## config.mk

```make
export PLATFORM = asap7
export DESIGN_NAME = crack_sched
export DESIGN_NICKNAME = d
export VERILOG_FILES = /design/src/rtl/crack_pkg.sv /design/src/rtl/crack_lane_pick.sv /design/src/rtl/crack_sched.sv
export SDC_FILE = /design/constraint.sdc
export NUM_CORES = 1
export LEC_CHECK = 0
export CAP_MARGIN = 5
export CORE_ASPECT_RATIO = 1.75
export CORE_MARGIN = 1
export CORE_UTILIZATION = 30
export CORNER = TC
export CTS_BUF_LIST = BUFx4_ASAP7_75t_R BUFx8_ASAP7_75t_R BUFx16f_ASAP7_75t_R
export CTS_CLUSTER_SIZE = 16
export DETAILED_ROUTE_END_ITERATION = 6
export DONT_BUFFER_PORTS = 1
export GPL_TIMING_DRIVEN = 0
export PLACE_DENSITY = 0.48
export REMOVE_ABC_BUFFERS = 1
export SLEW_MARGIN = 20
export SYNTH_ARGS = -nofsm -noshare
export SYNTH_HDL_FRONTEND = slang
export SYNTH_SLANG_ARGS = --single-unit
```

## constraint.sdc

```tcl
# times in ps, capacitances in fF
create_clock -name clk -period 530 [get_ports clk]
set_input_delay 79.5 -clock clk [delete_from_list [all_inputs] [get_ports clk]]
set_output_delay 79.5 -clock clk [all_outputs]
set_load 1 [all_outputs]
```

## src/rtl/crack_pkg.sv

```systemverilog
// Shared types and helpers for the ARC4 key-search scheduler and its lanes.
package crack_pkg;

    localparam int DEFAULT_KEY_W = 24;

    typedef enum logic [1:0] {
        S_IDLE,
        S_RUN,
        S_DRAIN
    } sched_state_t;

    // Lanes use this to qualify a decrypted byte as plain text.
    function automatic logic is_printable(input logic [7:0] b);
        return (b >= 8'h20) && (b <= 8'h7E);
    endfunction

endpackage

```

## src/rtl/crack_lane_pick.sv

```systemverilog
// Priority encoder: lowest lane index that is ready and not already holding a key.
module crack_lane_pick
    import crack_pkg::*;
#(
    parameter int NUM_LANES = 2,
    parameter int IDX_W     = (NUM_LANES > 1) ? $clog2(NUM_LANES) : 1
) (
    input  logic [NUM_LANES-1:0] lane_rdy,
    input  logic [NUM_LANES-1:0] busy,
    output logic [IDX_W-1:0]     idx,
    output logic                 found
);

    // Scan downwards so the lowest eligible index is the last one written.
    always_comb begin
        idx   = '0;
        found = 1'b0;
        for (int i = NUM_LANES - 1; i >= 0; i--) begin
            if (lane_rdy[i] && !busy[i]) begin
                idx   = IDX_W'(i);
                found = 1'b1;
            end
        end
    end

endmodule

```

## src/rtl/crack_sched.sv

```systemverilog
// Sweeps [key_lo, key_hi] across NUM_LANES key-test lanes and reports the lowest passing key.
module crack_sched
    import crack_pkg::*;
#(
    parameter int KEY_W     = DEFAULT_KEY_W,
    parameter int NUM_LANES = 2
) (
    input  logic                       clk,
    input  logic                       rst_n,
    input  logic                       en,
    output logic                       rdy,
    input  logic [KEY_W-1:0]           key_lo,
    input  logic [KEY_W-1:0]           key_hi,
    output logic [KEY_W-1:0]           key,
    output logic                       key_valid,
    output logic [NUM_LANES-1:0]       lane_start,
    output logic [NUM_LANES*KEY_W-1:0] lane_key,
    input  logic [NUM_LANES-1:0]       lane_rdy,
    input  logic [NUM_LANES-1:0]       lane_done,
    input  logic [NUM_LANES-1:0]       lane_hit
);

    localparam int IDX_W = (NUM_LANES > 1) ? $clog2(NUM_LANES) : 1;

    sched_state_t         state_q, state_nxt;
    logic [KEY_W:0]       next_q;
    logic [KEY_W-1:0]     hi_q;
    logic [KEY_W-1:0]     best_q, best_nxt;
    logic                 best_valid_q, best_valid_nxt;
    logic [KEY_W-1:0]     key_q;
    logic                 key_valid_q;
    logic [NUM_LANES-1:0] busy_q, done_mask, busy_left, start_q;
    logic [KEY_W-1:0]     lane_key_q [NUM_LANES];
    logic [IDX_W-1:0]     pick_idx;
    logic                 pick_found;
    logic                 issue_ok, dispatch;

    crack_lane_pick #(
        .NUM_LANES (NUM_LANES),
        .IDX_W     (IDX_W)
    ) u_pick (
        .lane_rdy (lane_rdy),
        .busy     (busy_q),
        .idx      (pick_idx),
        .found    (pick_found)
    );

    assign done_mask = lane_done & busy_q;
    assign busy_left = busy_q & ~done_mask;

    // The extra counter bit lets key_hi = all-ones terminate instead of wrapping.
    assign issue_ok = (next_q <= {1'b0, hi_q}) &&
                      (!best_valid_q || (next_q < {1'b0, best_q}));
    assign dispatch = (state_q == S_RUN) && issue_ok && pick_found;

    // Simultaneous finishers are folded in lane order; the strict compare keeps the lowest key.
    always_comb begin
        best_nxt       = best_q;
        best_valid_nxt = best_valid_q;
        for (int i = 0; i < NUM_LANES; i++) begin
            if (done_mask[i] && lane_hit[i] &&
                (!best_valid_nxt || (lane_key_q[i] < best_nxt))) begin
                best_nxt       = lane_key_q[i];
                best_valid_nxt = 1'b1;
            end
        end
    end

    always_comb begin
        state_nxt = state_q;
        case (state_q)
            S_IDLE:  if (en) state_nxt = S_RUN;
            S_RUN:   if (!issue_ok) state_nxt = S_DRAIN;
            S_DRAIN: if (busy_left == '0) state_nxt = S_IDLE;
            default: state_nxt = S_IDLE;
        endcase
    end

    always_ff @(posedge clk or negedge rst_n) begin
        if (!rst_n) state_q <= S_IDLE;
        else        state_q <= state_nxt;
    end

    always_ff @(posedge clk or negedge rst_n) begin
        if (!rst_n) begin
            next_q       <= '0;
            hi_q         <= '0;
            best_q       <= '0;
            best_valid_q <= 1'b0;
            key_q        <= '0;
            key_valid_q  <= 1'b0;
            busy_q       <= '0;
            start_q      <= '0;
            for (int i = 0; i < NUM_LANES; i++) lane_key_q[i] <= '0;
        end else begin
            start_q      <= '0;
            busy_q       <= busy_left;
            best_q       <= best_nxt;
            best_valid_q <= best_valid_nxt;
            if (state_q == S_IDLE && en) begin
                hi_q         <= key_hi;
                next_q       <= {1'b0, key_lo};
                best_valid_q <= 1'b0;
                key_valid_q  <= 1'b0;
            end
            if (dispatch) begin
                start_q[pick_idx]    <= 1'b1;
                busy_q[pick_idx]     <= 1'b1;
                lane_key_q[pick_idx] <= next_q[KEY_W-1:0];
                next_q               <= next_q + (KEY_W + 1)'(1);
            end
            // Result is taken from the merged value so completion lands one cycle after the last lane_done.
            if (state_q == S_DRAIN && busy_left == '0) begin
                key_q       <= best_nxt;
                key_valid_q <= best_valid_nxt;
            end
        end
    end

    assign rdy        = (state_q == S_IDLE);
    assign key        = key_q;
    assign key_valid  = key_valid_q;
    assign lane_start = start_q;

    for (genvar g = 0; g < NUM_LANES; g++) begin : g_lane_key
        assign lane_key[g*KEY_W +: KEY_W] = lane_key_q[g];
    end

endmodule

```

==> out/results.txt, run 1 <==
biggest fanout along the worst timing path: 8
Data arrival, critical path: 682 ps
worst setup slack after layout: -92.8 ps
global-route usage over all layers: 9.36%
Cells after Synth: 1133
pin count of the biggest net entering global routing: 154
max-slew headroom at the worst pin: 61.3%
CTS Buffer Depth: 2
Placed Cells incl. Taps: 1450
Hold Crit Start: key_lo[15]
number of inserted diodes: 0
dominant combinational cell family by area after synthesis: compound AO/OA/AOI/OAI gates
via count of the first global-routing pass: 10.7k
startpoint of the most critical register-to-register path: lane_key[7]
latest clock arrival within the worst-skew pair: 86 ps
Final #Nets: 1455
Initial DRT Pass Iterations: 4
number of endpoints failing setup at the final stage: 52
number of flip-flops and latches in the synthesized netlist: 153
via density per instance: 7.34
wire length on M3: 2580 um
xor/xnor cell area share of the yosys netlist: 4.65%
synthesized-area fraction occupied by ao, oa, aoi and oai cells: 29.3%
unrepaired setup endpoints after global routing: true
violated checks: negative setup slack
Avg Inst Size Synth: 0.135 um2
sink of the worst hold path: next_q[15]
length of routed M4 wiring: 415 um
Yosys warning count: 1
share of cells above drive strength 1: 37.9%
area share of and/or/nand/nor cells after synthesis: 17.3%
final critical delay including setup and external delays: 623 ps
final core occ: 36.8%
I/O pin cnt: 133
mean routed wirelength per cell: 2.90 um
top_reg_cell synth: DFFASRHQNx1
Hold WS: 4.88 ps
worst slack after detailed placement: -271 ps
IR Drop Worst-Case VDD: 3.79 mV
status: finished, violations left
total of buffers placed on input and output ports: 0
sum of net half-perimeters after detailed placement: 3130 um
part of the Yosys area used for sequential elements: 38.0%
initial cell density of the core: 30.2%
Worst Setup Path Type: flop to flop
clock root buffer: BUFx8
Power Density: 15700 nW/um2
FFs w/ async S/R, synth: 100%
global-route wire length before repair: 6730 um
reg2reg path depth: 16
Worst-path clk slew: 14 ps
f_max: 1610 MHz
CTS tree: done
count of pins over their slew limit: 0
die extent in y: 31.9 um
max-cap check violation count: 0
data required time of the worst path: 589 ps
final antenna-violating net count: 0
clock skew: 12.0 ps
Hold/Removal Path Class: primary input to flop
routed wire length: 4730 um
reg-to-reg critical path endpoint: best_q[6]
critical path startpoint category: flop
Site Rows: 110
DRT M2 WL: 1580 um
Die X-Extent: 19.1 um
standby leakage power: 142 nW
type of destination of the critical path: flop
gr ovfl total: 0
P&R area growth vs syn: 21.7%
worst-case register-to-register setup slack: -93 ps
drt first-iter violations: 273
transition time at the pin with the least slew margin: 124 ps
vias after detailed routing: 12.0k
top library cells by usage in the layout, fill and taps aside: DFFASRHQNx1 (153), TIEHIx1 (153), INVx1 (138), AO21x1 (114), NAND2x1 (110)
post-route fraction of the period consumed by the critical path: 118%
worst hold stages: 1
adder-cell share of the synthesized area: 2.49%
Total Die Area: 607 um2
clock buffers created by TritonCTS: 17
core area: 505 um2
number of hold violations in the final report: 0
sink count of the clock tree: 153
H-tree Lvls: 4
placer congestion estimate: 0.570
# DRC: 0
distinct cell type count after synthesis: 43
Layout Cells excl Fill: 1630
post-synthesis instance area: 153 um2
synthesized netlist by cell type, drive strengths merged, types with 30 or more instances:
| cell | number | area [um2] |
|---|---|---|
| AND2 | 30 | 2.68 |
| AO21 | 118 | 10.4 |
| AO32 | 31 | 3.63 |
| BUF | 75 | 5.92 |
| DFFASRHQN | 153 | 58.0 |
| INV | 154 | 6.82 |
| NAND2 | 116 | 10.3 |
| NOR2 | 56 | 4.90 |
| OA21 | 82 | 8.37 |
| OA211 | 60 | 7.00 |
| OR2 | 34 | 2.97 |
critical path: stages (launching register included):
cell	delay, ps
DFFASRHQNx1	74
XNOR2x1	29
OA211x2	38
OA211x2	40
AOI221x1	31
OA21x2	37
OA211x2	46
BUFx6f	29
NAND2x2	10
AO21x1	26
OA211x2	39
OR5x1	37
AO32x2	45
NAND2x2	28
AO21x2	35
BUFx6f	25
AO32x1	26
layout make-up:
| cell class | instances | area (um2) |
|---|---|---|
| multi-input cells | 764 | 84.9 |
| repair buffers | 155 | 16.4 |
| fillers | 2663 | 319 |
| clock buffers | 20 | 5.76 |
| tie cells | 153 | 6.69 |
| flip-flops and latches | 153 | 58.0 |
| well taps | 220 | 6.42 |
| inverters | 154 | 6.98 |
| clock inverters | 11 | 0.889 |
registers in the layout, indices dropped and copies added, names as in the netlist:
signal and cells:
key 24, best_q 24, state_q 2, best_valid_q 1, key_valid 1, hi_q 24
lane_key 48, lane_start 2, next_q 25, busy_q 2
power breakdown:
part	total (mW)	switching [mW]	internal, mW
Clock	0.399	0.161	0.238
Combinational	1.72	0.848	0.875
Sequential	0.800	0.202	0.598
worst max path at each step:
stage | start | to | slack [ps] | cells after the start
global route | lane_key[7] | best_q[6] | -101 | 16
CTS | lane_key[7] | best_q[6] | -86 | 16
detailed placement | best_q[6] | best_q[4] | -271 | 14
floorplan | best_q[7] | best_q[19] | -155 | 14
global placement | best_q[7] | key[18] | -317 | 14
finish | lane_key[7] | best_q[6] | -93 | 16
stage by stage:
step           instance area, um2  TNS [ps]  total power, mW
2_1_floorplan                 154    -10224             2.00
3_3_place_gp                  160    -25861             2.25
3_5_place_dp                  163    -18840             2.28
4_1_cts                       182     -3881             2.89
5_1_grt                       186     -4630             3.03
6_report                      186     -4193             2.92
what timing repair did:
item                                    in CTS  in global routing
hold buffers                                24                  2
gates cloned                                15                  1
setup buffers                               83                 23
endpoints found under the setup margin     125                 93
pin swaps                                   50                 26
endpoints found under the hold margin      176                  6
cell families (layout without fill, tap and decap cells):
group / Yosys count / after routing
flip-flops: 153 / 153
other: 1 / 153
AO/OA/AOI/OAI: 384 / 392
AND/OR/NAND/NOR: 293 / 299
buffers and inverters: 229 / 340
adder cells (fa/ha/maj): 29 / 29
XOR/XNOR: 44 / 44
metal layers:
| metal | vias up | part of all wire, % | track usage, % |
|---|---|---|---|
| M7 | - | 0 | 0 |
| M6 | 0 | 0 | 0 |
| M5 | 0 | 3.2 | 2.38 |
| M4 | 109 | 8.8 | 3.61 |
| M3 | 662 | 55 | 21.7 |
| M2 | 6893 | 33 | 17.5 |
| M1 | 4308 | - | - |
(Power assumes the default switching activity.)
==> run 2: changes to the inputs <==
GPL_TIMING_DRIVEN = 1   (was 0)
==> run 2 against run 1 <==
The flow still finishes with violations (negative setup slack). Power is 4.0% higher. Die area did not move. Register-to-register slack improved by 28 ps. Hold slack worse by 1.2 ps. Worst setup slack improved by 28 ps. First-iteration DRC count down 0.37%. Routed wire length down 5.7%. Sequential cell count stayed put. Via count down 0.65%. Critical path type unchanged. Highest routed layer is now M7.
==> out/results.txt, run 2 (same netlist as run 1, synthesis figures left out) <==
status: finished, violations left (unchanged)
violated checks: negative setup slack (unchanged)
Layout Cells excl Fill: 1713 (was 1630)
share of cells above drive strength 1: 40.3% (was 37.9%)
Data arrival, critical path: 654 ps (was 682 ps)
placer congestion estimate: 0.623 (was 0.570)
data required time of the worst path: 589 ps (about the same)
IR Drop Worst-Case VDD: 4.58 mV (was 3.79 mV)
max-cap check violation count: 0 (unchanged)
Design Power: 3.04 mW (was 2.92 mW)
number of endpoints failing setup at the final stage: 48 (was 52)
number of inserted diodes: 0 (unchanged)
global-route usage over all layers: 8.87% (was 9.36%)
worst setup slack after layout: -65.0 ps (was -92.8 ps)
Final #Nets: 1537 (was 1455)
unrepaired setup endpoints after global routing: true (unchanged)
I/O pin cnt: 133 (unchanged)
Total Die Area: 607 um2 (unchanged)
routed wire length: 4460 um (was 4730 um)
Hold/Removal Path Class: primary input to flop (unchanged)
CTS Buffer Depth: 2 (unchanged)
sum of net half-perimeters after detailed placement: 3350 um (was 3130 um)
max FFs per register: 48 (unchanged)
P&R area growth vs syn: 25.6% (was 21.7%)
Initial DRT Pass Iterations: 4 (unchanged)
worst slack after detailed placement: -69.1 ps (was -271 ps)
pin count of the biggest net entering global routing: 154 (unchanged)
standby leakage power: 149 nW (was 142 nW)
H-tree Lvls: 4 (unchanged)
via count of the first global-routing pass: 10.9k (was 10.7k)
transition time at the pin with the least slew margin: 151 ps (was 124 ps)
top library cells by usage in the layout, fill and taps aside: BUFx3 (182), DFFASRHQNx1 (153), TIEHIx1 (153), INVx1 (146), AO21x1 (115) (was DFFASRHQNx1 (153), TIEHIx1 (153), INVx1 (138), AO21x1 (114), NAND2x1 (110))
final core occ: 38.0% (was 36.8%)
mean routed wirelength per cell: 2.60 um (was 2.90 um)
type of destination of the critical path: flop (unchanged)
critical path startpoint category: flop (unchanged)
sink count of the clock tree: 153 (unchanged)
Power Density: 15800 nW/um2 (was 15700 nW/um2)
via density per instance: 6.94 (was 7.34)
f_max: 1680 MHz (was 1610 MHz)
global-route wire length before repair: 6440 um (was 6730 um)
final antenna-violating net count: 0 (unchanged)
clock buffers created by TritonCTS: 17 (unchanged)
clock root buffer: BUFx8 (unchanged)
number of hold violations in the final report: 0 (unchanged)
post-route fraction of the period consumed by the critical path: 112% (was 118%)
count of pins over their slew limit: 0 (unchanged)
initial cell density of the core: 30.2% (unchanged)
Worst Setup Path Type: flop to flop (unchanged)
total of buffers placed on input and output ports: 0 (unchanged)
area post-placement: 178 um2 (was 163 um2)
vias after detailed routing: 11.9k (was 12.0k)
gr ovfl total: 0 (unchanged)
die extent in y: 31.9 um (unchanged)
area of all placed cells without fillers: 192 um2 (was 186 um2)
latest clock arrival within the worst-skew pair: 89 ps (was 86 ps)
summed negative setup slack over all endpoints: -2796 ps (was -4193 ps)
Hold WS: 3.65 ps (was 4.88 ps)
Die X-Extent: 19.1 um (unchanged)
clock skew: 14.7 ps (was 12.0 ps)
Placed Cells incl. Taps: 1620 (was 1450)
CTS tree: done (unchanged)
final critical delay including setup and external delays: 595 ps (was 623 ps)
Site Rows: 110 (unchanged)
Worst-path clk slew: 14 ps (about the same)
most common library cell in the layout ignoring fill and taps: BUFx3
core area: 505 um2 (unchanged)
max-slew headroom at the worst pin: 52.7% (was 61.3%)
drt first-iter violations: 272 (was 273)
# DRC: 0 (unchanged)
biggest fanout along the worst timing path: 18 (was 8)
[run 2: repair_timing]
action                                 in CTS  in global routing
setup buffers                              17                  5
gates cloned                                6                  2
endpoints found under the hold margin     180                 13
hold buffers                               28                  1
pin swaps                                  33                 14
setup endpoints to repair                  84                 55
[run 2: path summary, 6_finish.rpt]
kind | from | to | slack [ps] | depth (start not counted)
min in group asynchronous | rst_n | lane_start[1] | 9 | 2
max reg2reg | lane_key[7] | best_q[19] | -65 | 17
min | lane_done[0] | busy_q[0] | 4 | 2
min reg2reg | key[21] | key[21] | 66 | 1
max in group asynchronous | rst_n | lane_key[45] | 370 | 4
max | lane_key[7] | best_q[19] | -65 | 17
[run 2: area by class of cell]
class	instances	area (um2)
clock buffers	18	5.48
clock inverters	14	1.21
fillers	2611	313
inverters	154	6.85
multi-input cells	753	82.8
flip-flops and latches	153	58.0
well taps	220	6.42
tie cells	153	6.69
repair buffers	248	24.5
[run 2: report_power, final]
part | internal (mW) | switching (mW) | total (mW)
Sequential | 0.597 | 0.155 | 0.753
Combinational | 0.995 | 0.892 | 1.89
Clock | 0.232 | 0.168 | 0.400
[run 2: metal layers]
metal	global-route usage [%]	wire length, um	vias up	share of wire, %
M7	0.0921	5	-	0.11
M6	0	0	2	0
M5	2.00	106	2	2.4
M4	3.31	372	76	8.3
M3	20.3	2410	524	54
M2	17.1	1570	6841	35
M1	-	-	4449	-
[run 2: worst max-delay path, stage by stage (launching register included)]
cell,delay [ps]
DFFASRHQNx1,66
XNOR2x1,26
OA211x2,39
OA211x2,37
AOI221x1,29
OA21x2,31
OA211x2,31
BUFx6f,24
BUFx6f,22
NAND2x1,9
OA21x2,17
OA211x2,32
OR5x1,47
AO32x2,46
NAND2x2,23
AO21x2,33
BUFx12f,23
AO32x1,27
==> run 3: changes to the inputs <==
SKIP_LAST_GASP = 1   (was not set)
==> run 3 against run 2 <==
The run still ends with negative setup slack unresolved. Non-clock buffer count is 1 higher. Combinational power hardly changed. Sequential share of layout area hardly changed. Sequential power hardly changed. Routed wire length stayed put. Global-route usage hardly changed. Die area stayed put. Clock-buffer cell count stayed put. Hold slack better by 0.076 ps. Register-to-register slack hardly changed. Worst setup slack worse by 1.3 ps. Fmax is 0.22% lower.
==> out/results.txt, run 3 (same netlist as run 1, synthesis figures left out) <==
status: finished, violations left (unchanged)
violated checks: negative setup slack (unchanged)
clock skew: 14.6 ps (was 14.7 ps)
Net Sw Power: 1.21 mW (about the same)
IR Drop Worst-Case VDD: 4.58 mV (about the same)
initial cell density of the core: 30.2% (unchanged)
sink of the worst hold path: busy_q[0] (unchanged)
sequential cell fraction of total power: 24.8% (about the same)
H-tree Lvls: 4 (unchanged)
Die X-Extent: 19.1 um (unchanged)
vias after detailed routing: 11.9k (about the same)
logic gate share of total power: 62.1% (about the same)
summed negative setup slack over all endpoints: -2914 ps (was -2796 ps)
transition time at the pin with the least slew margin: 150 ps (was 151 ps)
post-route fraction of the period consumed by the critical path: 113% (was 112%)
global-route usage over all layers: 8.87% (about the same)
P&R area growth vs syn: 25.6% (about the same)
Most Frequent Cell on Critical Path: BUFx6f (was OA211x2)
worst hold stages: 2 (unchanged)
number of hold violations in the final report: 0 (unchanged)
drt first-iter violations: 285 (was 272)
sw frac: 39.9% (was 40.0%)
number of inserted diodes: 0 (unchanged)
cell breakdown of the critical path: XOR2x2, OR4x1, OR3x1, OA21x2, OA211x2, BUFx6f, BUFx12f, AND3x1, OR4x1, AO221x1, OR3x1, OAI21x1, AOI211x1, BUFx6f, BUFx6f, OA21x2, OA211x2 (was XNOR2x1, OA211x2, OA211x2, AOI221x1, OA21x2, OA211x2, BUFx6f, BUFx6f, NAND2x1, OA21x2, OA211x2, OR5x1, AO32x2, NAND2x2, AO21x2, BUFx12f, AO32x1)
Data arrival, critical path: 668 ps (was 654 ps)
biggest fanout along the worst timing path: 8 (was 18)
max FFs per register: 48 (unchanged)
final antenna-violating net count: 0 (unchanged)
count of pins over their slew limit: 0 (unchanged)
max-cap check violation count: 0 (unchanged)
number of endpoints failing setup at the final stage: 48 (unchanged)
routed wire length: 4460 um (unchanged)
Hold WS: 3.73 ps (was 3.65 ps)
P_int: 1.82 mW (about the same)
pin count of the biggest net entering global routing: 154 (unchanged)
I/O pin cnt: 133 (unchanged)
final critical delay including setup and external delays: 596 ps (was 595 ps)
CTS tree: done (unchanged)
CTS Buffer Depth: 2 (unchanged)
share of cells above drive strength 1: 40.3% (about the same)
via count of the first global-routing pass: 10.9k (about the same)
worst setup slack after layout: -66.3 ps (was -65.0 ps)
Total Die Area: 607 um2 (unchanged)
startpoint of the most critical register-to-register path: best_q[15] (was lane_key[7])
clock root buffer: BUFx8 (unchanged)
via density per instance: 6.93 (was 6.94)
Layout Cells excl Fill: 1714 (was 1713)
f_max: 1680 MHz (about the same)
Site Rows: 110 (unchanged)
Worst-path clk slew: 15 ps (was 14 ps)
kind of cell with the highest combined delay on the critical path: compound AO/OA/AOI/OAI gates (unchanged)
placer congestion estimate: 0.623 (unchanged)
core area: 505 um2 (unchanged)
data required time of the worst path: 601 ps (was 589 ps)
unrepaired setup endpoints after global routing: true (unchanged)
most common library cell in the layout ignoring fill and taps: BUFx3 (unchanged)
critical path startpoint category: flop (unchanged)
mean routed wirelength per cell: 2.60 um (about the same)
worst slack after detailed placement: -69.1 ps (unchanged)
Power Density: 15800 nW/um2 (about the same)
part of the power in the clock network: 13.2% (was 13.1%)
standby leakage power: 149 nW (about the same)
# DRC: 0 (unchanged)
worst-case register-to-register setup slack: -66 ps (was -65 ps)
latest clock arrival within the worst-skew pair: 89 ps (about the same)
Worst Setup Path Type: flop to flop (unchanged)
type of destination of the critical path: flop (unchanged)
Hold/Removal Path Class: primary input to flop (unchanged)
Initial DRT Pass Iterations: 4 (unchanged)
Design Power: 3.04 mW (about the same)
sink count of the clock tree: 153 (unchanged)
gr ovfl total: 0 (unchanged)
Hold Crit Start: lane_done[0] (unchanged)
Final #Nets: 1538 (was 1537)
number of cells on the critical path: 17 (unchanged)
max-slew headroom at the worst pin: 53.2% (was 52.7%)
delay of the slowest cell on the worst path: 72 ps (was 66 ps)
reg-to-reg critical path endpoint: key[19] (was best_q[19])
reg2reg path depth: 17 (unchanged)
CP Buf/Inv Count: 4 (was 3)
total of buffers placed on input and output ports: 0 (unchanged)
global-route wire length before repair: 6440 um (about the same)
die extent in y: 31.9 um (unchanged)
Placed Cells incl. Taps: 1620 (unchanged)
sum of net half-perimeters after detailed placement: 3350 um (unchanged)
slowest library cell on the worst path: DFFASRHQNx1 (unchanged)
top library cells by usage in the layout, fill and taps aside: BUFx3 (183), DFFASRHQNx1 (153), TIEHIx1 (153), INVx1 (146), AO21x1 (115) (was BUFx3 (182), DFFASRHQNx1 (153), TIEHIx1 (153), INVx1 (146), AO21x1 (115))
clock buffers created by TritonCTS: 17 (unchanged)
## run 3: changes by cell type in the layout (fill, tap and decap cells not counted)
cell   previous run  this run
BUFx3           182       183
## run 3: what timing repair did
action	4_1_cts	5_1_grt
gates cloned	6	2
pin swaps	16	25
endpoints found under the setup margin	84	55
hold endpoints to repair	180	13
setup buffers	17	6
hold buffers	28	1
## run 3: final cells by class
type	count	area, um2
clock buffers	18	5.48
clock inverters	14	1.21
fillers	2610	313
inverters	154	6.85
multi-input cells	753	82.8
flip-flops and latches	153	58.0
well taps	220	6.42
tie cells	153	6.69
repair buffers	249	24.6
## run 3: worst reg2reg max path: stages, from the launching register on
cell and delay [ps]:
DFFASRHQNx1 72, XOR2x2 34, OR4x1 42, OR3x1 38, OA21x2 29, OA211x2 36, BUFx6f 24, BUFx12f 21
AND3x1 18, OR4x1 37, AO221x1 34, OR3x1 32, OAI21x1 23, AOI211x1 25, BUFx6f 28, BUFx6f 19
OA21x2 34, OA211x2 39
## run 3: per-stage QoR
step           util (%)  instance area [um2]
6_report           38.0                  192
5_1_grt            38.0                  192
4_1_cts            37.5                  190
3_5_place_dp       35.2                  178
3_3_place_gp       35.2                  178
2_1_floorplan         -                  154
## run 3: power by group through the flow
stage          clock, mW  sequential, mW  combinational (mW)
2_1_floorplan          0           0.797                1.21
3_3_place_gp           0           0.761                1.78
3_5_place_dp           0           0.761                1.79
4_1_cts            0.407           0.755                1.84
5_1_grt            0.416           0.767                1.97
6_report           0.400           0.753                1.89
## run 3: metal layers
layer,GRT usage [%],up-vias,part of all wire (%),routed length [um]
M1,-,4451,-,-
M2,17.2,6856,35,1580
M3,20.3,487,54,2410
M4,3.31,76,7.8,348
M5,2.00,4,2.4,105
M6,0,2,0.11,5
M7,0.0921,-,0.11,5
## run 3: worst max-delay path by stage
stage,startpoint,endpoint,slack [ps]
2_1_floorplan,best_q[7],best_q[19],-155
3_3_place_gp,best_q[7],key[19],-70
3_5_place_dp,lane_key[7],key[22],-69
4_1_cts,best_q[13],key[8],-68
5_1_grt,best_q[13],key[19],-79
6_report,best_q[15],key[19],-66
